This run uses the IHP SG13G2 PDK with a modified .lib file. The gates' delay, capacitance and power values were changed, so the results differ from those of the original IHP SG13G2. The other PDK files (.lef, .gds, wire RC) are unchanged.

**src/rtl/dram_word_packer.sv**
```systemverilog
// dram_word_packer
//
// Assembles 32-bit DRAM read beats into full-width memory words and writes
// them to the weight BRAM, signal ROM, input-feature BRAM or the parameter
// register, depending on the fill phase reported by the DRAM access
// controller. The first beat of a word lands in the LSBs; the assembled
// buffer is truncated to the target width.
//
// Ports
//   clk_i                 rising-edge clock
//   general_rst_i         synchronous active-high reset
//   dram_access_state_i   fill phase: 000 reset, 001 parameters, 010 weights,
//                         011 signals, 100 inputs, 101 filled (others = reset)
//   dram_rd_valid_i       beat present on dram_rd_data_i
//   dram_rd_data_i        DRAM read beat
//   weight_wr_*_o         weight BRAM write strobe / address / word
//   signal_wr_*_o         signal ROM write strobe / address / word
//   input_wr_*_o          input-feature BRAM write strobe / address / word
//   parameters_o          latched parameter word
//   parameters_valid_o    parameters_o holds a loaded word
//   overflow_o            sticky: a word completed on a saturated address
module dram_word_packer #(
  parameter int DATA_IN_DRAM_WIDTH       = 32,
  parameter int PARAMETERS_WIDTH         = 50,
  parameter int ROM_SIG_WIDTH            = 100,
  parameter int N_ROWS_ARRAY             = 16,
  parameter int I_WIDTH                  = 8,
  parameter int F_WIDTH                  = 8,
  parameter int SIG_ADDRS_WIDTH          = 16,
  parameter int INPUT_FEATURE_ADDR_WIDTH = 16
) (
  input  logic                                clk_i,
  input  logic                                general_rst_i,
  input  logic [2:0]                          dram_access_state_i,
  input  logic                                dram_rd_valid_i,
  input  logic [DATA_IN_DRAM_WIDTH-1:0]       dram_rd_data_i,
  output logic                                weight_wr_en_o,
  output logic [SIG_ADDRS_WIDTH-1:0]          weight_wr_address_o,
  output logic [F_WIDTH*N_ROWS_ARRAY-1:0]     weight_wr_data_o,
  output logic                                signal_wr_en_o,
  output logic [SIG_ADDRS_WIDTH-1:0]          signal_wr_address_o,
  output logic [ROM_SIG_WIDTH-1:0]            signal_wr_data_o,
  output logic                                input_wr_en_o,
  output logic [INPUT_FEATURE_ADDR_WIDTH-1:0] input_wr_address_o,
  output logic [I_WIDTH*N_ROWS_ARRAY-1:0]     input_wr_data_o,
  output logic [PARAMETERS_WIDTH-1:0]         parameters_o,
  output logic                                parameters_valid_o,
  output logic                                overflow_o
);

  localparam int DW       = DATA_IN_DRAM_WIDTH;
  localparam int WEIGHT_W = F_WIDTH * N_ROWS_ARRAY;
  localparam int INPUT_W  = I_WIDTH * N_ROWS_ARRAY;

  function automatic int beats_for(input int width);
    return (width + DW - 1) / DW;
  endfunction

  function automatic int max2(input int a, input int b);
    return (a > b) ? a : b;
  endfunction

  localparam int N_PARAM  = beats_for(PARAMETERS_WIDTH);
  localparam int N_WEIGHT = beats_for(WEIGHT_W);
  localparam int N_SIGNAL = beats_for(ROM_SIG_WIDTH);
  localparam int N_INPUT  = beats_for(INPUT_W);
  localparam int NMAX     = max2(max2(N_PARAM, N_WEIGHT), max2(N_SIGNAL, N_INPUT));
  localparam int BUF_W    = NMAX * DW;
  localparam int CNT_W    = $clog2(NMAX) + 1;

  typedef enum logic [2:0] {
    ST_RESET  = 3'd0,
    ST_PARAM  = 3'd1,
    ST_WEIGHT = 3'd2,
    ST_SIGNAL = 3'd3,
    ST_INPUT  = 3'd4,
    ST_FILLED = 3'd5
  } acc_state_t;

  logic [2:0]                          state_q;
  logic [CNT_W-1:0]                    cnt_q;
  logic [BUF_W-1:0]                    buf_q;
  logic [SIG_ADDRS_WIDTH-1:0]          w_addr_q, s_addr_q;
  logic [INPUT_FEATURE_ADDR_WIDTH-1:0] i_addr_q;
  logic                                w_sat_q, s_sat_q, i_sat_q;

  logic                                state_changed, fill_state, accept, complete;
  logic [CNT_W-1:0]                    n_last, cnt_eff;
  logic [BUF_W-1:0]                    buf_next;
  logic                                entry_w, entry_s, entry_i;
  logic [SIG_ADDRS_WIDTH-1:0]          w_addr_eff, s_addr_eff;
  logic [INPUT_FEATURE_ADDR_WIDTH-1:0] i_addr_eff;
  logic                                w_sat_eff, s_sat_eff, i_sat_eff;

  // Beat acceptance and buffer assembly. A phase change restarts assembly
  // so the beat of the changing cycle becomes beat 0 of the new phase.
  always_comb begin
    fill_state = 1'b1;
    n_last     = '0;
    case (dram_access_state_i)
      ST_PARAM:  n_last = CNT_W'(N_PARAM - 1);
      ST_WEIGHT: n_last = CNT_W'(N_WEIGHT - 1);
      ST_SIGNAL: n_last = CNT_W'(N_SIGNAL - 1);
      ST_INPUT:  n_last = CNT_W'(N_INPUT - 1);
      default:   fill_state = 1'b0;
    endcase
    state_changed = (dram_access_state_i != state_q);
    accept        = dram_rd_valid_i && fill_state;
    cnt_eff       = state_changed ? '0 : cnt_q;
    buf_next      = state_changed ? '0 : buf_q;
    for (int k = 0; k < NMAX; k++) begin
      if (cnt_eff == CNT_W'(k)) buf_next[k*DW +: DW] = dram_rd_data_i;
    end
    complete = accept && (cnt_eff == n_last);

    // Address counters restart on entry; the entry cycle must already see
    // the cleared value in case it completes a word.
    entry_w    = state_changed && (dram_access_state_i == ST_WEIGHT);
    entry_s    = state_changed && (dram_access_state_i == ST_SIGNAL);
    entry_i    = state_changed && (dram_access_state_i == ST_INPUT);
    w_addr_eff = entry_w ? '0 : w_addr_q;
    s_addr_eff = entry_s ? '0 : s_addr_q;
    i_addr_eff = entry_i ? '0 : i_addr_q;
    w_sat_eff  = entry_w ? 1'b0 : w_sat_q;
    s_sat_eff  = entry_s ? 1'b0 : s_sat_q;
    i_sat_eff  = entry_i ? 1'b0 : i_sat_q;
  end

  // Output register stage: strobes, addresses, packed words, parameters.
  always_ff @(posedge clk_i) begin
    if (general_rst_i) begin
      state_q             <= '0;
      cnt_q               <= '0;
      buf_q               <= '0;
      w_addr_q            <= '0;
      s_addr_q            <= '0;
      i_addr_q            <= '0;
      w_sat_q             <= 1'b0;
      s_sat_q             <= 1'b0;
      i_sat_q             <= 1'b0;
      weight_wr_en_o      <= 1'b0;
      weight_wr_address_o <= '0;
      weight_wr_data_o    <= '0;
      signal_wr_en_o      <= 1'b0;
      signal_wr_address_o <= '0;
      signal_wr_data_o    <= '0;
      input_wr_en_o       <= 1'b0;
      input_wr_address_o  <= '0;
      input_wr_data_o     <= '0;
      parameters_o        <= '0;
      parameters_valid_o  <= 1'b0;
      overflow_o          <= 1'b0;
    end else begin
      state_q        <= dram_access_state_i;
      weight_wr_en_o <= 1'b0;
      signal_wr_en_o <= 1'b0;
      input_wr_en_o  <= 1'b0;

      if (accept) begin
        cnt_q <= complete ? '0 : cnt_eff + 1'b1;
        buf_q <= complete ? '0 : buf_next;
      end else if (state_changed) begin
        cnt_q <= '0;
        buf_q <= '0;
      end

      if (entry_w) begin w_addr_q <= '0; w_sat_q <= 1'b0; end
      if (entry_s) begin s_addr_q <= '0; s_sat_q <= 1'b0; end
      if (entry_i) begin i_addr_q <= '0; i_sat_q <= 1'b0; end

      // The all-ones address is written once; the sat flag marks it used.
      if (complete) begin
        case (dram_access_state_i)
          ST_PARAM: begin
            parameters_o       <= buf_next[PARAMETERS_WIDTH-1:0];
            parameters_valid_o <= 1'b1;
          end
          ST_WEIGHT: begin
            if (w_sat_eff) overflow_o <= 1'b1;
            else begin
              weight_wr_en_o      <= 1'b1;
              weight_wr_address_o <= w_addr_eff;
              weight_wr_data_o    <= buf_next[WEIGHT_W-1:0];
              if (&w_addr_eff) w_sat_q  <= 1'b1;
              else             w_addr_q <= w_addr_eff + 1'b1;
            end
          end
          ST_SIGNAL: begin
            if (s_sat_eff) overflow_o <= 1'b1;
            else begin
              signal_wr_en_o      <= 1'b1;
              signal_wr_address_o <= s_addr_eff;
              signal_wr_data_o    <= buf_next[ROM_SIG_WIDTH-1:0];
              if (&s_addr_eff) s_sat_q  <= 1'b1;
              else             s_addr_q <= s_addr_eff + 1'b1;
            end
          end
          ST_INPUT: begin
            if (i_sat_eff) overflow_o <= 1'b1;
            else begin
              input_wr_en_o      <= 1'b1;
              input_wr_address_o <= i_addr_eff;
              input_wr_data_o    <= buf_next[INPUT_W-1:0];
              if (&i_addr_eff) i_sat_q  <= 1'b1;
              else             i_addr_q <= i_addr_eff + 1'b1;
            end
          end
          default: ;
        endcase
      end
    end
  end

endmodule

```
**config.mk**
```make
export PLATFORM = ihp-sg13g2
export DESIGN_NAME = dram_word_packer
export DESIGN_NICKNAME = d
export VERILOG_FILES = /design/src/rtl/dram_word_packer.sv
export SDC_FILE = /design/constraint.sdc
export NUM_CORES = 1
export LEC_CHECK = 0
export BUFFER_PORTS_ARGS = -buffer_cell sg13g2_buf_4
export CORE_UTILIZATION = 34
export CTS_BUF_LIST = sg13g2_buf_8
export CTS_CLUSTER_SIZE = 6
export DETAILED_ROUTE_END_ITERATION = 6
export GPL_ROUTABILITY_DRIVEN = 0
export LIB_FILES = /design/modified/sg13g2_stdcell_typ_1p20V_25C.lib
export PLACE_DENSITY = 0.61
export RECOVER_POWER = 25
export SLEW_MARGIN = 20
export SYNTH_ARGS = -nofsm -noshare
export SYNTH_HDL_FRONTEND = slang
export SYNTH_SLANG_ARGS = --single-unit
```
**constraint.sdc**
```tcl
create_clock -name clk_i -period 2.3 [get_ports clk_i]
set_input_delay 0.115 -clock clk_i [delete_from_list [all_inputs] [get_ports clk_i]]
set_output_delay 0.115 -clock clk_i [all_outputs]
set_load 0.01 [all_outputs]
```
**ihp-sg13g2_excerpts/config.mk**
```make
# Some lines of ihp-sg13g2/config.mk
# A value set with ?= is a default, which the design's own settings replace.
export DONT_USE_CELLS += \
sg13g2_lgcp_1 \
sg13g2_sighold \
sg13g2_slgcp_1 \
sg13g2_dfrbp_2
export IO_PLACER_V ?= Metal2
export IO_PLACER_H ?= Metal3
export MIN_ROUTING_LAYER    ?= Metal2
export MAX_ROUTING_LAYER    ?= Metal5
```
**ihp-sg13g2_excerpts/tech.lef**
```lef
# Some lines of ihp-sg13g2/lef/sg13g2_tech.lef
LAYER Metal2
  TYPE ROUTING ;
  DIRECTION VERTICAL ;
  PITCH 0.48 ;
  WIDTH 0.20 ;
END Metal2
LAYER Metal3
  TYPE ROUTING ;
  DIRECTION HORIZONTAL ;
  PITCH 0.42 ;
  WIDTH 0.20 ;
END Metal3
LAYER Metal4
  TYPE ROUTING ;
  DIRECTION VERTICAL ;
  PITCH 0.48 ;
  WIDTH 0.20 ;
END Metal4
LAYER Metal5
  TYPE ROUTING ;
  DIRECTION HORIZONTAL ;
  PITCH 0.42 ;
  WIDTH 0.20 ;
END Metal5
# Some lines of ihp-sg13g2/lef/sg13g2_stdcell.lef
SITE CoreSite
  CLASS CORE ;
  SIZE 0.48 BY 3.78 ;
END CoreSite
```
**ihp-sg13g2_excerpts/setRC.tcl**
```tcl
# Some lines of ihp-sg13g2/setRC.tcl
# Resistance in kohm and capacitance in pF, per um of wire. Final timing uses extracted values instead.
set_layer_rc -layer Metal2 -resistance 2.53519E-03 -capacitance 1.69121E-04
set_layer_rc -layer Metal3 -resistance 1.54329E-03 -capacitance 1.82832E-04
set_layer_rc -layer Metal4 -resistance 6.31424E-04 -capacitance 1.66454E-04
set_layer_rc -layer Metal5 -resistance 6.84051E-04 -capacitance 8.57431E-05
set_wire_rc -signal -resistance 2.07259E-03 -capacitance 1.73072E-04
set_wire_rc -clock -resistance 2.48603E-03 -capacitance 1.44812E-04
```
**ihp-sg13g2_excerpts/modified/cells.lib**
```liberty
/* Modified .lib (not the original IHP SG13G2 values) */
/* An excerpt, not the whole library; the values are the modified ones that the flow read. It holds,
   for a selection of cell families, the type with the most instances after synthesis of the first
   run. It also covers part of the worst setup path after synthesis of the first run. Some of that
   path's arcs have their delay table, with only the index points near the path's slews and loads.
   Further tables are examples, with their first few index points only. Other cells, attributes and
   tables are omitted. */
/* /design/modified/sg13g2_stdcell_typ_1p20V_25C.lib (modified) */
library (sg13g2_stdcell_typ_1p20V_25C) {
  delay_model : table_lookup;
  capacitive_load_unit (1,pf);
  leakage_power_unit : "1pW";
  time_unit : "1ns";
  voltage_unit : "1V";
  nom_voltage : 1.2;
  power_lut_template (POWER_7x7ds1) {
    variable_1 : input_transition_time;
    variable_2 : total_output_net_capacitance;
  }
  lu_table_template (TIMING_DELAY_7x7ds1) {
    variable_1 : input_net_transition;
    variable_2 : total_output_net_capacitance;
  }
  power_lut_template (passive_POWER_7x1ds1) {
    variable_1 : input_transition_time;
  }
  cell (sg13g2_a21oi_1) {
    area : 9.072;
    cell_leakage_power : 72.1205;
    pin (Y) {
      direction : "output";
      function : "!((A1*A2)+B1)";
      timing () {
        related_pin : "A2";
        timing_sense : negative_unate;
        timing_type : combinational;
        cell_fall (TIMING_DELAY_7x7ds1) {
          index_1 ("0.0966, 0.174, 0.3294, 0.6408");
          index_2 ("0.001, 0.0234, 0.039");
          values ( \
            "0.11459, 0.277421, 0.379396", \
            "0.1445, 0.328518, 0.434598", \
            "0.186102, 0.412786, 0.531188", \
            "0.242675, 0.54482, 0.68931" \
          );
        }
      }
    }
    pin (A1) {
      direction : "input";
      capacitance : 0.00232072;
    }
    pin (A2) {
      direction : "input";
      capacitance : 0.00234811;
    }
    pin (B1) {
      direction : "input";
      capacitance : 0.00221628;
    }
  }
  cell (sg13g2_and2_1) {
    area : 9.072;
    cell_leakage_power : 107.336;
    pin (X) {
      direction : "output";
      function : "(A*B)";
      timing () {
        related_pin : "A";
        timing_sense : positive_unate;
        timing_type : combinational;
        cell_rise (TIMING_DELAY_7x7ds1) {
          index_1 ("0.0186, 0.0966, 0.174");
          index_2 ("0.001, 0.0234, 0.039");
          values ( \
            "0.0868497, 0.176957, 0.234208", \
            "0.129018, 0.220401, 0.277552", \
            "0.15669, 0.249155, 0.306603" \
          );
        }
      }
    }
    pin (A) {
      direction : "input";
      capacitance : 0.00165266;
    }
    pin (B) {
      direction : "input";
      capacitance : 0.00164848;
    }
  }
  cell (sg13g2_buf_1) {
    area : 7.2576;
    cell_leakage_power : 71.7061;
    pin (X) {
      direction : "output";
      function : "A";
    }
    pin (A) {
      direction : "input";
      capacitance : 0.00178808;
    }
  }
  cell (sg13g2_buf_4) {
    area : 14.5152;
    pin (X) {
      direction : "output";
      function : "A";
      timing () {
        related_pin : "A";
        timing_sense : positive_unate;
        timing_type : combinational;
        cell_rise (TIMING_DELAY_7x7ds1) {
          index_1 ("0.0186, 0.0966");
          index_2 ("0.001, 0.0936");
          values ( \
            "0.114089, 0.23582", \
            "0.181225, 0.30486" \
          );
        }
      }
    }
    pin (A) {
      direction : "input";
      capacitance : 0.0029247;
    }
  }
  cell (sg13g2_dfrbpq_1) {
    area : 48.9888;
    cell_leakage_power : 301.204;
    pin (Q) {
      direction : "output";
      function : "IQ";
      timing () {
        related_pin : "CLK";
        timing_sense : non_unate;
        timing_type : rising_edge;
        cell_rise (TIMING_DELAY_7x7ds1) {
          index_1 ("0.0186, 0.0966");
          index_2 ("0.001, 0.0234");
          values ( \
            "0.223526, 0.316825", \
            "0.277253, 0.371374" \
          );
        }
      }
    }
    pin (CLK) {
      direction : "input";
      capacitance : 0.00254811;
      internal_power () {
        rise_power (passive_POWER_7x1ds1) {
          index_1 ("0.0186, 0.0966");
          values ( \
            "0.0145818, 0.0140719" \
          );
        }
      }
    }
    pin (D) {
      direction : "input";
      capacitance : 0.00130605;
    }
    pin (RESET_B) {
      direction : "input";
      capacitance : 0.00467973;
    }
    ff (IQ,IQN) {
      clear : "RESET_B'";
      clocked_on : "CLK";
      next_state : "D";
    }
  }
  cell (sg13g2_inv_1) {
    area : 5.4432;
    cell_leakage_power : 58.593;
    pin (Y) {
      direction : "output";
      function : "!(A)";
      timing () {
        related_pin : "A";
        timing_sense : negative_unate;
        timing_type : combinational;
        cell_rise (TIMING_DELAY_7x7ds1) {
          index_1 ("0.0186, 0.0966");
          index_2 ("0.001, 0.0234");
          values ( \
            "0.0248833, 0.102725", \
            "0.0481984, 0.154129" \
          );
        }
      }
    }
    pin (A) {
      direction : "input";
      capacitance : 0.00255203;
    }
  }
  cell (sg13g2_mux2_1) {
    area : 18.144;
    cell_leakage_power : 206.925;
    pin (X) {
      direction : "output";
      function : "(!S*A0)+(S*A1)";
      timing () {
        related_pin : "A0";
        timing_sense : positive_unate;
        timing_type : combinational;
        cell_rise (TIMING_DELAY_7x7ds1) {
          index_1 ("0.0186, 0.0966");
          index_2 ("0.001, 0.0234");
          values ( \
            "0.0886492, 0.167891", \
            "0.128499, 0.208114" \
          );
        }
      }
    }
    pin (A0) {
      direction : "input";
      capacitance : 0.00191858;
    }
    pin (A1) {
      direction : "input";
      capacitance : 0.00199038;
    }
    pin (S) {
      direction : "input";
      capacitance : 0.00348471;
    }
  }
  cell (sg13g2_nand2_1) {
    area : 7.2576;
    cell_leakage_power : 61.7467;
    pin (Y) {
      direction : "output";
      function : "!(A*B)";
      internal_power () {
        related_pin : "B";
        rise_power (POWER_7x7ds1) {
          index_1 ("0.0186, 0.0966, 0.174");
          index_2 ("0.001, 0.0234, 0.039");
          values ( \
            "0.00199488, 0.00214576, 0.00212052", \
            "0.00183887, 0.00200654, 0.00201186", \
            "0.00195784, 0.00194348, 0.00198143" \
          );
        }
      }
    }
    pin (A) {
      direction : "input";
      capacitance : 0.00268391;
    }
    pin (B) {
      direction : "input";
      capacitance : 0.00276965;
    }
  }
  cell (sg13g2_nand3b_1) {
    area : 12.7008;
    pin (Y) {
      direction : "output";
      function : "!(!A_N*B*C)";
      timing () {
        related_pin : "B";
        timing_sense : negative_unate;
        timing_type : combinational;
        cell_fall (TIMING_DELAY_7x7ds1) {
          index_1 ("0.0186, 0.0966");
          index_2 ("0.001, 0.0234");
          values ( \
            "0.101217, 0.346356", \
            "0.14585, 0.40669" \
          );
        }
      }
    }
    pin (A_N) {
      direction : "input";
      capacitance : 0.00206698;
    }
    pin (B) {
      direction : "input";
      capacitance : 0.00276497;
    }
    pin (C) {
      direction : "input";
      capacitance : 0.00278055;
    }
  }
  cell (sg13g2_nor2_1) {
    area : 7.2576;
    cell_leakage_power : 39.8033;
    pin (Y) {
      direction : "output";
      function : "!(A+B)";
      internal_power () {
        related_pin : "B";
        rise_power (POWER_7x7ds1) {
          index_1 ("0.0186, 0.0966");
          index_2 ("0.001, 0.0234, 0.039");
          values ( \
            "0.00281261, 0.00333868, 0.00334184", \
            "0.00270757, 0.00301975, 0.00306447" \
          );
        }
      }
    }
    pin (A) {
      direction : "input";
      capacitance : 0.00246295;
    }
    pin (B) {
      direction : "input";
      capacitance : 0.00236444;
    }
  }
  cell (sg13g2_nor4_2) {
    area : 21.7728;
    pin (Y) {
      direction : "output";
      function : "!(A+B+C+D)";
      timing () {
        related_pin : "A";
        timing_sense : negative_unate;
        timing_type : combinational;
        cell_rise (TIMING_DELAY_7x7ds1) {
          index_1 ("0.0966, 0.174");
          index_2 ("0.001, 0.0468, 0.078");
          values ( \
            "0.230955, 0.696483, 1.0092", \
            "0.259101, 0.729495, 1.04257" \
          );
        }
      }
    }
    pin (A) {
      direction : "input";
      capacitance : 0.00466469;
    }
    pin (B) {
      direction : "input";
      capacitance : 0.0046309;
    }
    pin (C) {
      direction : "input";
      capacitance : 0.00459437;
    }
    pin (D) {
      direction : "input";
      capacitance : 0.00448252;
    }
  }
  cell (sg13g2_o21ai_1) {
    area : 9.072;
    cell_leakage_power : 88.648;
    pin (Y) {
      direction : "output";
      function : "!((A1+A2)*B1)";
      timing () {
        related_pin : "A1";
        timing_sense : negative_unate;
        timing_type : combinational;
        cell_rise (TIMING_DELAY_7x7ds1) {
          index_1 ("0.0186, 0.0966, 0.174");
          index_2 ("0.001, 0.0234, 0.039");
          values ( \
            "0.0695152, 0.232572, 0.344223", \
            "0.0991622, 0.266273, 0.378219", \
            "0.118439, 0.295116, 0.407471" \
          );
        }
      }
    }
    pin (A1) {
      direction : "input";
      capacitance : 0.00323669;
    }
    pin (A2) {
      direction : "input";
      capacitance : 0.00320698;
    }
    pin (B1) {
      direction : "input";
      capacitance : 0.00308124;
    }
  }
  cell (sg13g2_or3_1) {
    area : 12.7008;
    cell_leakage_power : 54.8653;
    pin (X) {
      direction : "output";
      function : "(A+B+C)";
      timing () {
        related_pin : "A";
        timing_sense : positive_unate;
        timing_type : combinational;
        cell_rise (TIMING_DELAY_7x7ds1) {
          index_1 ("0.0186, 0.0966, 0.174");
          index_2 ("0.001, 0.0234, 0.039");
          values ( \
            "0.0658475, 0.134841, 0.179425", \
            "0.107551, 0.176947, 0.22149", \
            "0.135904, 0.206413, 0.250918" \
          );
        }
      }
    }
    pin (A) {
      direction : "input";
      capacitance : 0.00217915;
    }
    pin (B) {
      direction : "input";
      capacitance : 0.00212321;
    }
    pin (C) {
      direction : "input";
      capacitance : 0.00201859;
    }
  }
  cell (sg13g2_tiehi) {
    area : 7.2576;
    cell_leakage_power : 32.517;
    pin (L_HI) {
      direction : "output";
      function : "1";
    }
  }
  cell (sg13g2_xor2_1) {
    area : 14.5152;
    cell_leakage_power : 85.0158;
    pin (X) {
      direction : "output";
      function : "(A^B)";
      timing () {
        related_pin : "A";
        timing_sense : non_unate;
        timing_type : combinational;
        cell_rise (TIMING_DELAY_7x7ds1) {
          index_1 ("0.0186, 0.0966");
          index_2 ("0.001, 0.0234");
          values ( \
            "0.0622498, 0.202107", \
            "0.09258, 0.237193" \
          );
        }
      }
    }
    pin (A) {
      direction : "input";
      capacitance : 0.00407914;
    }
    pin (B) {
      direction : "input";
      capacitance : 0.00364628;
    }
  }
}
```
# results with the modified .lib
After elaboration in Yosys (flattened, before gate mapping)
Index checks and enable logic that the tools add are counted.
{ "classes": {"n_addsub": 4, "eq_ne": 12, "muxes": 49, "bitwise_logic": 7, "n_reduce_logical": 20} }
{ "ops": {"columns": ["operator", "n"], "rows": [
  ["two-way mux 128 bit", 3],
  ["two-way mux 16 bit", 15],
  ["two-way mux 32 bit", 4],
  ["adder 16 x 1 -> 16 bit, second input constant", 3],
  ["AND reduction 16 bit", 3],
  ["two-way mux 1 bit", 22],
  ["== test 3 x 2 -> 1 bit, second input constant", 4],
  ["OR reduction 3 bit", 4],
  ["two-way mux 3 bit", 3],
  ["AND reduction 3 bit", 3],
  ["inverter 1 bit", 7],
  ["== test 3 x 1 -> 1 bit, second input constant", 2],
  ["logical AND 1 bit", 5],
  ["AND reduction 5 bit", 1],
  ["inequality test 2 x 1 -> 1 bit, second input constant", 2],
  ["one-hot mux 2 bit (2 select lines)", 1],
  ["OR reduction 4 bit", 1],
  ["adder 3 x 1 -> 3 bit, second input constant", 1],
  ["== test 3 bit", 1],
  ["== test 3 bit, second input constant", 1],
  ["logical NOT 3 bit", 1],
  ["inequality test 3 bit", 1],
  ["one-hot mux 1 bit (3 select lines)", 1],
  ["nonzero test 3 bit", 1],
  ["2 further kinds", 2]
]} }
{ "word_totals": {"reg_bits": 644, "inputBits": 38, "word_cells": 113} }

Logic depth before layout (Yosys ltp)
Gate-level depths: netlist of the first run.
{ "logic_depth": {"depth_word": 8, "mapped_depth": 12, "ltp_nobuf": 6} }

Worst setup path before layout of the first run
Ideal clock, no wire load.
{ "synth_timing": {"path_kind": "flip-flop to flip-flop", "startpoint": "reg cnt_q[0]", "endpoint": "reg s_addr_q[15]", "setup_time_ns": 0.192, "arrival_ns": 2.055, "required_time_ns": 2.108, "setup_slack_ns": 0.054, "stages_incl_launch_ff": 11, "path_buffers": 4, "synth_period_minus_slack_ns": 2.246, "cell_sequence": "dfrbpq_1 > buf_4 > nand3b_1 > nor4_2 > buf_8 > nand3b_1 > buf_2 > buf_8 > nor4_2 > a21oi_1 > nor2_1"} }
{ "synth_via": {"elab_chain_len": 4} }
{ "synth_rtl": {"columns": ["element", "line_no", "text"], "rows": [
  ["from (decl)", "81", "logic [CNT_W-1:0] cnt_q;"],
  ["from (signal assigned)", "160", "cnt_q <= complete ? '0 : cnt_eff + 1'b1;"],
  ["two-way mux 3 bit", null, null],
  ["== test 3 bit", "114", "complete = accept && (cnt_eff == n_last);"],
  ["logical AND 1 bit", "114", null],
  ["two-way mux 16 bit", "172", "if (complete) begin"],
  ["to (signal assigned)", "195", "else s_addr_q <= s_addr_eff + 1'b1;"],
  ["to (decl)", "83", "logic [SIG_ADDRS_WIDTH-1:0] w_addr_q, s_addr_q;"]
]} }
No other way between the ends.
A chain may end at the register's enable or synchronous reset.

Worst setup path in the final report of the first run
{ "layout_timing": {"startpoint": "reg cnt_q[2]", "endpoint": "reg s_addr_q[13]"} }
Same word-level chain as after synthesis.

Cells and area after synthesis of the first run, for the excerpt's cell types
{ "synth_cell_usage": {"columns": ["cell", "n", "area_um2"], "rows": [
  ["dfrbpq_1", 644, 31548.8],
  ["nor2_1", 586, 4253.0],
  ["nand2_1", 558, 4049.7],
  ["o21ai_1", 300, 2721.6],
  ["a21oi_1", 195, 1769.0],
  ["buf_1", 195, 1415.2],
  ["inv_1", 109, 593.3],
  ["buf_4", 86, 1248.3],
  ["and2_1", 49, 444.5],
  ["mux2_1", 35, 635.0],
  ["xor2_1", 21, 304.8],
  ["or3_1", 9, 114.3],
  ["nand3b_1", 7, 88.9],
  ["nor4_2", 2, 43.5],
  ["tiehi", 1, 7.3],
  ["types not in the excerpt (22)", 635, 7004.6],
  ["total", 3432, 56242.0]
]} }

Cell delays on the worst setup path before layout of the first run
Ideal clock, no wire load.
{ "synth_path_start": {"path_kind": "flip-flop to flip-flop", "launch_clock_arrival_ns": 0.0000} }
{ "synth_arcs": {"columns": ["cell", "pins", "edge_in_out", "input_slew_ns", "output_load_pF", "arc_delay_ns", "out_arrival_ns"], "rows": [
  ["dfrbpq_1", "CLK->Q", "rise->rise", 0.0000, 0.0030, 0.2192, 0.2192],
  ["buf_4", "A->X", "rise->rise", 0.0358, 0.0174, 0.1505, 0.3697],
  ["nand3b_1", "C->Y", "rise->fall", 0.0569, 0.0069, 0.1961, 0.5658],
  ["nor4_2", "A->Y", "fall->rise", 0.1559, 0.0069, 0.3128, 0.8786],
  ["buf_8", "A->X", "rise->rise", 0.2159, 0.0232, 0.2207, 1.0993],
  ["nand3b_1", "B->Y", "rise->fall", 0.0552, 0.0020, 0.1338, 1.2331],
  ["buf_2", "A->X", "fall->fall", 0.0946, 0.0091, 0.1732, 1.4063],
  ["buf_8", "A->X", "fall->fall", 0.0482, 0.0268, 0.1389, 1.5452],
  ["nor4_2", "B->Y", "fall->rise", 0.0427, 0.0061, 0.2448, 1.7899],
  ["a21oi_1", "A2->Y", "rise->fall", 0.2113, 0.0023, 0.1658, 1.9557],
  ["nor2_1", "B->Y", "fall->rise", 0.0913, 0.0013, 0.0992, 2.0549]
]} }
{ "synth_capture": {"arrival_ns": 2.0549, "required_time_ns": 2.1084, "setup_slack_ns": 0.0535} }

# results with the modified .lib
==> parameters.txt, run 1 <==
Parameter                              Value

Worst setup path
  Arr. time, crit path ... 3170 ps
  Slowest Stage Delay on Critical Path ... 360 ps
  Type of the worst setup path ... reg2reg
  Crit Path Max Fanout ... 4
  Crit path from ... cnt_q[2]
  Critical-path cell list ... nand3b_1 > nor4_2 > buf_2 > buf_8 > nand3b_1 > buf_2 > nor4_2 > buf_1 > xor2_1 > o21ai_1
  Slowest cell on the critical path ... sg13g2_nor4_2
  Origin of the critical flop-to-flop path ... cnt_q[2]
  Setup crit end kind ... register
  Startpoint types ... register
  Worst Path Required ... 2780 ps

Floorplanning
  Initial cell density of the core ... between 30 and 40%
  Core region area ... 0.164 mm^2
  Area enclosed by the die boundary ... approximately 0.20 mm^2
  Floorplan die width ... 442 um
  Ports placed on the boundary ... 497
  Tapcell count ... 0
  Die Height ... 442 um
  Number of rows in the core area ... 107

Timing
  Final cycle utilization of the critical path ... 117%
  Final-layout worst hold slack ... between 70 and 80 ps
  Final worst clock skew ... ~40 ps
  Post-layout worst setup margin ... -389 ps
  Shortest clock period the worst path allows after layout ... 2690 ps
  Endpoints failing hold ... 0
  Unrepaired setup endpoints after global routing ... yes
  Final setup violation count ... approximately 600
  Fmax ... between 0.3 and 0.4 GHz
  Number of pins exceeding their max-slew limit in the final report ... 0
  Max_slew headroom ... 77.2%
  Pins over their fanout limit ... 1
  Actual transition at the worst max-transition pin ... 571 ps

Outcome
  Status ... finished, violations left
  Violated checks ... fanout limit, setup timing

Clock network
  Clock buffer count from CTS ... 126
  Latest clock arrival within the worst-skew pair ... 680 ps
  H-Tree Depth ... 4
  Max Buffers Root-to-Sink ... 3
  Clock net sink count ... 644
  Clock root cell ... sg13g2_buf_8
  TritonCTS clock tree ... built
  Reg clk slew, reported paths ... 50 ps

Finish
  Post-Layout Cell Count ... 5,177
  Nets ... between 5,000 and 6,000
  Filler cells ... about 9,000
  Signed area change from the synthesized netlist to the final layout ... 50.1%
  Util after Layout ... approximately half
  Ant diodes ... 0
  Fraction of layout instances using a drive strength above 1 ... between 30% and 40%

Worst hold path
  Hold_sp ... dram_rd_data_i[4]
  Worst min-delay path class ... in2reg

Logic synthesis
  Portion of synthesized cell area occupied by the leading cell type ... 56.1%
  Cell type with the largest total area after synthesis ... sg13g2_dfrbpq_1
  Mapped Cells ... 3,432
  Top cell types by occurrence after synthesis ... sg13g2_dfrbpq_1, sg13g2_nor2_1, sg13g2_nand2_1
  Most common cell in the synthesized netlist ... sg13g2_dfrbpq_1
  Warnings, synthesis ... 1
  Largest cells by area after synthesis ... sg13g2_dfrbpq_1, sg13g2_nor2_1, sg13g2_nand2_1, sg13g2_o21ai_1, sg13g2_a21oi_1
  Synth cell types ... 37
  Primary FF master, synth ... sg13g2_dfrbpq_1
  Seq cells post-synth ... 644
  Fraction of the yosys area taken by sequential cells ... 56.1%
  Average instance area after synthesis ... approximately 16 um^2
  Summed instance area of the synthesized netlist ... 0.0562 mm^2

Global route
  GRT Overall Usage ... 10.3%
  Initial antenna violation count ... 1
  Final global-route overflow total ... 0
  Vias in the first global route ... 28,379
  Global-route wire length before repair ... 227,000 um
  Largest net degree at the start of global routing ... 17

Placement
  HPWL after detailed placement ... 122,000 um
  Number of input and output port buffers inserted ... approximately 500
  Dpl cells ... 4,874

Power and ir drop
  Power per standard cell area ... ~350 mW/mm^2
  Leakage ... 3.28 uW
  Worst vdd ir ... 6.74 mV

Job
  Max-capacitance violation count ... 0

Routing
  Total number of vias ... 27,779
  Detailed-route wire length per cell ... 31.3 um
  Number of antenna-violating nets in the routed design ... 0
  Number of design-rule violations left by the first detailed-router iteration ... 1,478
  DRT Wirelength ... 162,000 um
  Detailed-route vias per instance ... around 5.4
  DRC Markers ... 0
  First-pass DRT Iterations ... 5
==> power by group <==
part           internal, uW  total (uW)  switching [uW]
logic                   447        1030             580
clock network          5510        8410            2910
registers             19900       19900            8.99
total                 25900       29400            3500
==> layout make-up <==
class	count	area, um^2	area share (%)
clock buffer	130	3070	3.63
clock inverter	5	30.8	0.0365
inverter	109	593	0.703
multi-input combinational	2243	22200	26.3
sequential	644	31600	37.4
tie	644	4670	5.54
timing repair buffer	1402	22300	26.4
==> cell families (layout without fill, tap and decap cells) <==
group	count (synthesis)	in the layout	share of synthesized area, %
AO/OA/AOI/OAI	570	570	9.46
XOR/XNOR	36	36	0.929
buffers and inverters	544	1646	9.66
flip-flops	644	644	56.1
multiplexers	35	35	1.13
other	1	644	0.0129
AND/OR/NAND/NOR	1602	1602	22.7
==> sequential cells by signal (all words and copies together) (netlist names), 3 cells and up <==
register and cells:
weight_wr_data_o 128, signal_wr_address_o 16, parameters_o 50, signal_wr_data_o 100, w_addr_q 16, input_wr_data_o 128
s_addr_q 16, state_q 3, buf_q 128, cnt_q 3, weight_wr_address_o 16, input_wr_address_o 16
i_addr_q 16
==> timing repair <==
item | 4_1_cts | 5_1_grt
gates resized for setup | 942 | 554
gates cloned | 0 | 0
hold buffers | 21 | 4
hold endpoints to repair | 49 | 7
pin swaps | 290 | 254
endpoints found under the setup margin | 625 | 636
setup buffers | 76 | 82
==> layer usage <==
layer   routed length (um)  GRT usage [%]  vias to the layer above
Metal1                   -              -                    14524
Metal2               83500           23.9                    12757
Metal3               74900           17.6                      498
Metal4                3850          0.162                        0
Metal5                   0              0                        -
==> worst paths after layout <==
check	slack [ps]	endpoint	depth (start not counted)
hold / removal	70	buf_q[100]	5
setup / recovery	-390	s_addr_q[13]	10
hold reg to reg	450	parameters_valid_o	2
setup reg to reg	-390	s_addr_q[13]	10
==> critical path: cells and delay by family, from the launching register on <==
family / cells / cell delay, ps
simple gates: 4 / 1130
buf+inv: 4 / 880
flops: 1 / 270
xor+xnor: 1 / 130
compound gates: 1 / 80
==> metrics by stage <==
step	cell area (um^2)	worst slack [ps]	TNS, ps	total power [uW]
global route	84400	-520	-197060	30000
floorplan	60900	53.5	0	20700
detailed placement	69000	-729	-216490	21000
global placement	69000	-682	-186340	21000
CTS	80300	-231	-40710	29300
finish	84400	-389	-106110	29400
==> placed cells by master, fill, tap and decap left out, types with 8 or more instances in the layout <==
cell type and count:
sg13g2_a21oi_1 80, sg13g2_a21oi_2 115, sg13g2_a22oi_1 69, sg13g2_and2_1 47
sg13g2_and3_1 8, sg13g2_buf_1 512, sg13g2_buf_16 169, sg13g2_buf_2 115
sg13g2_buf_4 402, sg13g2_buf_8 245, sg13g2_dfrbpq_1 639, sg13g2_dlygate4sd2_1 64
sg13g2_dlygate4sd3_1 25, sg13g2_inv_1 112, sg13g2_mux2_2 31, sg13g2_nand2_1 315
sg13g2_nand2_2 259, sg13g2_nand3_1 152, sg13g2_nand4_1 32, sg13g2_nor2_1 314
sg13g2_nor2_2 273, sg13g2_nor3_1 87, sg13g2_nor3_2 51, sg13g2_o21ai_1 300
sg13g2_or2_1 8, sg13g2_or3_1 8, sg13g2_tiehi 644, sg13g2_xnor2_1 15
sg13g2_xor2_1 21
(Power assumes the default switching activity.)
==> run 2, diff against run 1 <==
--- a/config.mk
+++ b/config.mk
@@ -6,13 +6,13 @@
 export NUM_CORES = 1
 export LEC_CHECK = 0
 export BUFFER_PORTS_ARGS = -buffer_cell sg13g2_buf_4
-export CORE_UTILIZATION = 34
+export CORE_UTILIZATION = 50
 export CTS_BUF_LIST = sg13g2_buf_8
 export CTS_CLUSTER_SIZE = 6
 export DETAILED_ROUTE_END_ITERATION = 6
 export GPL_ROUTABILITY_DRIVEN = 0
 export LIB_FILES = /design/modified/sg13g2_stdcell_typ_1p20V_25C.lib
-export PLACE_DENSITY = 0.61
+export PLACE_DENSITY = 0.79
 export RECOVER_POWER = 25
 export SLEW_MARGIN = 20
 export SYNTH_ARGS = -nofsm -noshare
==> constraint.sdc (replaced) <==
create_clock -name clk_i -period 3.04 [get_ports clk_i]
set_input_delay 0.152 -clock clk_i [delete_from_list [all_inputs] [get_ports clk_i]]
set_output_delay 0.152 -clock clk_i [all_outputs]
set_load 0.01 [all_outputs]
# results with the modified .lib
==> run 2 against run 1 <==
Sequential power fell by 24%; combinational power shrank 51%; register-to-register slack gained 550 ps; the run ends with fanout limit unresolved; sequential share of layout area grew 8.5 points; worst setup slack better by 490 ps; die area down 30%; utilization is 10 points higher; non-clock buffer count decreased by 457; critical path depth rose by 2.
==> parameters.txt, run 2 (synthesis results as in run 1) <==
Parameter                              Value

Worst setup path
  Startpoint types ... primary input (was register)
  Worst Setup EP ... buf_q[103] (was s_addr_q[13])
  Worst Path Required ... 3490 ps (was 2780 ps)
  Crit Path Max Fanout ... 8 (was 4)
  Type of the worst setup path ... in2reg (was reg2reg)
  Reg2reg end ... input_wr_data_o[117] (was s_addr_q[13])
  Arr. time, crit path ... 3390 ps (was 3170 ps)
  Crit path from ... dram_access_state_i[2] (was cnt_q[2])
  Setup slack, reg-to-reg ... 160 ps (was -390 ps)
  Logic depth of the worst register-to-register path ... 10 (unchanged)
  Origin of the critical flop-to-flop path ... cnt_q[0] (was cnt_q[2])
  Setup crit end kind ... register (unchanged)

Finish
  Filler cells ... 5,848 (was 9,097)
  Signed area change from the synthesized netlist to the final layout ... 22.2% (was 50.1%)
  Nets ... 4,750 (was 5,208)
  Biggest regs ... buf_q: 128 flops, input_wr_data_o: 128 flops, weight_wr_data_o: 128 flops (unchanged)
  Post-Layout Cell Count ... 4,716 (was 5,177)
  Area of the multi-input gates ... 0.0193 mm^2 (was 0.0222 mm^2)
  Fraction of layout instances using a drive strength above 1 ... 9.50% (was 32.5%)
  Ant diodes ... 0 (unchanged)
  Sequential cell area ... 0.0315 mm^2 (was 0.0316 mm^2)
  Leading cell types in the layout, fill and taps excluded ... sg13g2_dfrbpq_1, sg13g2_tiehi, sg13g2_nor2_1 (was sg13g2_tiehi, sg13g2_dfrbpq_1, sg13g2_buf_1)

Worst hold path
  Hold_sp ... dram_rd_data_i[20] (was dram_rd_data_i[4])
  Worst min-delay path class ... in2reg (unchanged)

Placement
  Dpl cells ... 4,560 (was 4,874)
  HPWL after detailed placement ... 111,000 um (was 122,000 um)
  Number of input and output port buffers inserted ... 496 (unchanged)
  Worst setup slack after placement ... 5.07 ps (was -729 ps)

Power and ir drop
  Leakage ... 1.74 uW (was 3.28 uW)
  Power per standard cell area ... 318 mW/mm^2 (was 348 mW/mm^2)
  Worst vdd ir ... 9.26 mV (was 6.74 mV)
  Total power consumption of the routed design ... 21,900 uW (was 29,400 uW)

Routing
  Total number of vias ... 26,621 (was 27,779)
  Metal2 Routed Length ... 68,800 um (was 83,500 um)
  DRC Markers ... 0 (unchanged)
  DRT Wirelength ... 140,000 um (was 162,000 um)
  Number of design-rule violations left by the first detailed-router iteration ... 1,654 (was 1,478)
  Detailed-route wire length per cell ... 29.6 um (was 31.3 um)
  First-pass DRT Iterations ... 5 (unchanged)
  Number of antenna-violating nets in the routed design ... 0 (unchanged)
  Detailed-route vias per instance ... 5.64 (was 5.37)
  Metal3 Routed Length ... 64,400 um (was 74,900 um)
  Wire length on Metal4 ... 6420 um (was 3850 um)

Clock network
  Clock net sink count ... 644 (unchanged)
  Latest clock arrival within the worst-skew pair ... 660 ps (was 680 ps)
  Max Buffers Root-to-Sink ... 3 (unchanged)
  H-Tree Depth ... 4 (unchanged)
  Clock root cell ... sg13g2_buf_8 (unchanged)
  Clock buffer count from CTS ... 125 (was 126)
  Reg clk slew, reported paths ... 50 ps (about the same)
  TritonCTS clock tree ... built (unchanged)

Timing
  Actual transition at the worst max-transition pin ... 760 ps (was 571 ps)
  Max_slew headroom ... 69.7% (was 77.2%)
  Number of pins exceeding their max-slew limit in the final report ... 0 (unchanged)
  Fmax ... 0.341 GHz
  Final worst clock skew ... 23.1 ps (was 40.1 ps)
  Shortest clock period the worst path allows after layout ... 2940 ps
  Endpoints failing hold ... 0 (unchanged)
  Final-layout worst hold slack ... 60.3 ps (was 72.1 ps)
  Post-layout worst setup margin ... 104 ps (was -389 ps)
  Final setup violation count ... 0 (was 610)
  Final cycle utilization of the critical path ... 96.6%
  Sum of negative setup slack ... 0 ps (was -106,110 ps)
  Pins over their fanout limit ... 1 (unchanged)
  Unrepaired setup endpoints after global routing ... yes (unchanged)

Outcome
  Status ... finished, violations left (unchanged)
  Violated checks ... fanout limit (was fanout limit, setup timing)

Floorplanning
  Number of rows in the core area ... 88 (was 107)
  Area enclosed by the die boundary ... 0.137 mm^2 (was 0.195 mm^2)
  Initial cell density of the core ... 50.5% (was 34.2%)
  Core region area ... 0.111 mm^2 (was 0.164 mm^2)
  Die Height ... 370 um (was 442 um)
  Ports placed on the boundary ... 497 (unchanged)
  Floorplan die width ... 370 um (was 442 um)
  Tapcell count ... 0 (unchanged)

Job
  Max-capacitance violation count ... 0 (unchanged)

Global route
  Largest net degree at the start of global routing ... 17 (unchanged)
  Final global-route overflow total ... 0 (unchanged)
  GRT Overall Usage ... 13.0% (was 10.3%)
  Vias in the first global route ... 26,365 (was 28,379)
  Global-route wire length before repair ... 204,000 um (was 227,000 um)
  Initial antenna violation count ... 0 (was 1)
run 2: changes by cell type in the layout (fill, tap and decap cells not counted), sizes merged:
cell / before / now
buf: 1443 / 942
dlygate4sd2: 64 / 127
dlygate4sd3: 25 / 6
inv: 114 / 110
run 2: how the worst min path moves through the flow:
stage                    endpoint  slack, ps  cells past startpoint
floorplan           input_wr_en_o        390                      0
global placement       buf_q[127]        430                      2
detailed placement      buf_q[25]        430                      2
CTS                    buf_q[105]         30                      5
global route           buf_q[105]         10                      5
finish                 buf_q[116]         60                      5
run 2: through the flow:
step	instance area, um^2	utilization [%]
detailed placement	66400	59.6
global placement	66400	59.6
floorplan	60900	-
CTS	69600	62.4
finish	68800	61.7
global route	68800	61.7
run 2: timing repair:
item,CTS,global route
resized for setup,2,31
endpoints found under the hold margin,6,0
hold buffers,6,0
pin swaps,1,5
setup buffers,0,20
endpoints found under the setup margin,2,322
run 2: cell type report:
class | count | area share, %
Sequential cell | 644 | 45.9
Multi-Input combinational cell | 2243 | 28.0
Timing Repair Buffer | 945 | 14.0
Tie cell | 644 | 6.80
Clock buffer | 130 | 4.46
Inverter | 109 | 0.863
Clock inverter | 1 | 0.00792
run 2: per-layer routing:
layer	vias to the layer above	GRT usage [%]	part of all wire, %
Metal1	13566	-	-
Metal5	-	0	0.10
Metal3	827	21.6	46
Metal4	13	0.322	4.6
Metal2	12215	30.8	49
run 2: power breakdown:
part	switching, uW	total, uW	internal (uW)
logic	374	508	134
registers	7.07	15100	15100
clock network	2110	6270	4160
total	2490	21900	19400
run 2: worst max-delay path: stages:
cell and delay [ps]:
sg13g2_dlygate4sd3_1 570, sg13g2_buf_4 220, sg13g2_buf_1 250, sg13g2_nor2_1 180, sg13g2_a22oi_1 260, sg13g2_a221oi_1 290
sg13g2_nor3_2 240, sg13g2_buf_2 320, sg13g2_buf_2 300, sg13g2_buf_1 340, sg13g2_nand2_1 200, sg13g2_o21ai_1 70
==> run 3, diff against run 2 <==
--- a/config.mk
+++ b/config.mk
@@ -13,7 +13,6 @@
 export GPL_ROUTABILITY_DRIVEN = 0
 export LIB_FILES = /design/modified/sg13g2_stdcell_typ_1p20V_25C.lib
 export PLACE_DENSITY = 0.79
-export RECOVER_POWER = 25
 export SLEW_MARGIN = 20
 export SYNTH_ARGS = -nofsm -noshare
 export SYNTH_HDL_FRONTEND = slang
# results with the modified .lib
==> run 3 against run 2 <==
The flow still finishes with violations (fanout limit); hold slack improved by 7.6 ps; clock power barely moved; combinational power barely moved; die area did not move; non-clock buffer count did not move; worst setup slack got worse by 1.9 ps; critical path depth did not move; cell area rose by 1.5%; utilization rose by 0.95 points; sequential share of layout area fell by 0.70 points; first-iteration DRC count fell by 1.1%; critical path type unchanged; critical endpoint unchanged; largest cell class unchanged; largest power group unchanged.
==> parameters.txt, run 3 (synthesis results as in run 1) <==
Parameter                              Value

Floorplanning
  Number of rows in the core area ... 88 (unchanged)
  Die Height ... 370 um (unchanged)
  Tapcell count ... 0 (unchanged)
  Core region area ... 0.111 mm^2 (unchanged)
  Area enclosed by the die boundary ... 0.137 mm^2 (unchanged)
  Ports placed on the boundary ... 497 (unchanged)
  Initial cell density of the core ... 50.5% (unchanged)
  Floorplan die width ... 370 um (unchanged)

Worst setup path
  Worst Path Required ... 3490 ps (about the same)
  Reg2reg end ... input_wr_data_o[117] (unchanged)
  Buffer and inverter count on the worst path ... 6 (unchanged)
  Setup crit end kind ... register (unchanged)
  Critical path's top delay family ... buffers and inverters (unchanged)
  Slowest Stage Delay on Critical Path ... 580 ps (was 570 ps)
  Setup slack, reg-to-reg ... 190 ps (was 160 ps)
  Critical-path cell list ... dlygate4sd3_1 > buf_4 > buf_1 > nor2_1 > a22oi_1 > a221oi_1 > nor3_2 > buf_2 > buf_2 > buf_1 > nand2_1 > o21ai_1 (unchanged)
  Slowest cell on the critical path ... sg13g2_dlygate4sd3_1 (unchanged)
  Logic depth of the worst register-to-register path ... 10 (unchanged)
  Origin of the critical flop-to-flop path ... cnt_q[2] (was cnt_q[0])
  Arr. time, crit path ... 3390 ps (about the same)
  Crit Path Max Fanout ... 8 (unchanged)
  Type of the worst setup path ... in2reg (unchanged)
  Startpoint types ... primary input (unchanged)

Routing
  Wire length on Metal4 ... 5830 um (was 6420 um)
  Number of antenna-violating nets in the routed design ... 0 (unchanged)
  DRC Markers ... 0 (unchanged)
  Total number of vias ... 26,383 (was 26,621)
  Detailed-route wire length per cell ... 29.6 um (about the same)
  DRT Wirelength ... 140,000 um (about the same)
  Metal2 Routed Length ... 69,400 um (was 68,800 um)
  Metal3 Routed Length ... 64,400 um (about the same)
  Detailed-route vias per instance ... 5.59 (was 5.64)
  Number of design-rule violations left by the first detailed-router iteration ... 1,636 (was 1,654)
  First-pass DRT Iterations ... 5 (unchanged)

Placement
  HPWL after detailed placement ... 111,000 um (unchanged)
  Number of input and output port buffers inserted ... 496 (unchanged)
  Worst setup slack after placement ... 5.07 ps (unchanged)
  Dpl cells ... 4,560 (unchanged)

Clock network
  Max Buffers Root-to-Sink ... 3 (unchanged)
  H-Tree Depth ... 4 (unchanged)
  Clock root cell ... sg13g2_buf_8 (unchanged)
  TritonCTS clock tree ... built (unchanged)
  Latest clock arrival within the worst-skew pair ... 660 ps (about the same)
  Clock buffer count from CTS ... 125 (unchanged)
  Reg clk slew, reported paths ... 50 ps (about the same)
  Clock net sink count ... 644 (unchanged)

Job
  Max-capacitance violation count ... 0 (unchanged)

Power and ir drop
  Worst vdd ir ... 8.37 mV (was 9.26 mV)
  Leakage ... 1.74 uW (about the same)
  Power per standard cell area ... 313 mW/mm^2 (was 318 mW/mm^2)

Worst hold path
  Hold_sp ... dram_rd_data_i[20] (unchanged)
  Cells on Worst Hold Path ... 5 (unchanged)
  Worst min-delay path class ... in2reg (unchanged)
  Worst Hold Path EP ... buf_q[116] (unchanged)

Finish
  Fraction of layout instances using a drive strength above 1 ... 15.3% (was 9.50%)
  Nets ... 4,750 (unchanged)
  Filler cells ... 5,728 (was 5,848)
  Biggest regs ... buf_q: 128 flops, input_wr_data_o: 128 flops, weight_wr_data_o: 128 flops (unchanged)
  Post-Layout Cell Count ... 4,716 (unchanged)
  Sequential cell area ... 0.0315 mm^2 (unchanged)
  Leading cell types in the layout, fill and taps excluded ... sg13g2_dfrbpq_1, sg13g2_tiehi, sg13g2_nor2_1 (unchanged)
  Ant diodes ... 0 (unchanged)
  Signed area change from the synthesized netlist to the final layout ... 24.1% (was 22.2%)
  Area of the multi-input gates ... 0.0193 mm^2 (unchanged)

Timing
  Pins over their fanout limit ... 1 (unchanged)
  Fmax ... 0.340 GHz (was 0.341 GHz)
  Final cycle utilization of the critical path ... 96.7% (was 96.6%)
  Final worst clock skew ... 23.4 ps (was 23.1 ps)
  Post-layout worst setup margin ... 102 ps (was 104 ps)
  Endpoints failing hold ... 0 (unchanged)
  Actual transition at the worst max-transition pin ... 713 ps (was 760 ps)
  Unrepaired setup endpoints after global routing ... yes (unchanged)
  Final setup violation count ... 0 (unchanged)
  Shortest clock period the worst path allows after layout ... 2940 ps (about the same)
  Number of pins exceeding their max-slew limit in the final report ... 0 (unchanged)
  Max_slew headroom ... 71.6% (was 69.7%)

Global route
  Initial antenna violation count ... 0 (unchanged)
  Final global-route overflow total ... 0 (unchanged)
  GRT Overall Usage ... 13.0% (unchanged)
  Global-route wire length before repair ... 204,000 um (unchanged)
  Vias in the first global route ... 26,365 (unchanged)
  Largest net degree at the start of global routing ... 17 (unchanged)

Outcome
  Status ... finished, violations left (unchanged)
  Violated checks ... fanout limit (unchanged)
==> run 3: cell types whose count changed in the layout (fill, tap and decap cells not counted), sizes merged <==
| cell | change |
|---|---|
| buf | +127 |
| dlygate4sd2 | -127 |
==> run 3: layer usage <==
layer	part of all wire [%]	vias to the layer above	global-route usage (%)
Metal5	0.011	-	0
Metal1	-	13572	-
Metal3	46	711	21.6
Metal4	4.2	6	0.322
Metal2	50	12094	30.8
==> run 3: cell type report <==
type,instances,area share (%)
Clock buffer,130,4.39
Clock inverter,1,0.00780
Timing Repair Buffer,945,15.3
Tie cell,644,6.69
Multi-Input combinational cell,2243,27.6
Sequential cell,644,45.2
Inverter,109,0.850
==> run 3: worst register-to-register path, delay by kind of cell (launching register included) <==
kind | cells | stage delay, ps
buffers and inverters | 4 | 1010
AND/OR/NAND/NOR | 6 | 1300
flip-flops | 1 | 330
==> run 3: worst max path at each step <==
stage / slack (ps) / to / start / depth (start not counted)
floorplan: 790 / s_addr_q[15] / cnt_q[0] / 10
global placement: 20 / weight_wr_data_o[109] / cnt_q[0] / 8
detailed placement: 5 / signal_wr_data_o[9] / cnt_q[0] / 8
CTS: 30 / weight_wr_data_o[84] / cnt_q[2] / 8
global route: -20 / signal_wr_data_o[9] / dram_access_state_i[2] / 11
finish: 100 / buf_q[103] / dram_access_state_i[2] / 12
==> run 3: power by group <==
| group | total [uW] | switching (uW) | internal (uW) |
|---|---|---|---|
| Combinational | 508 | 373 | 135 |
| Sequential | 15100 | 7.10 | 15100 |
| Clock | 6270 | 2110 | 4160 |
==> run 3: stage by stage <==
step	hold WS [ps]	power (uW)	utilization (%)	cell area (um^2)	setup TNS (ps)
2_1_floorplan	391	15600	-	60900	0
3_3_place_gp	426	15800	59.6	66400	0
3_5_place_dp	432	15800	59.6	66400	0
4_1_cts	27.9	21800	62.4	69600	0
5_1_grt	12.4	22200	62.6	69800	-135
6_report	67.8	21900	62.6	69800	0
==> run 3: what timing repair did <==
action,4_1_cts,5_1_grt
hold buffers,6,0
hold endpoints to repair,6,0
setup buffers,0,20
pin swaps,1,5
gates resized for setup,2,31
setup endpoints to repair,2,322
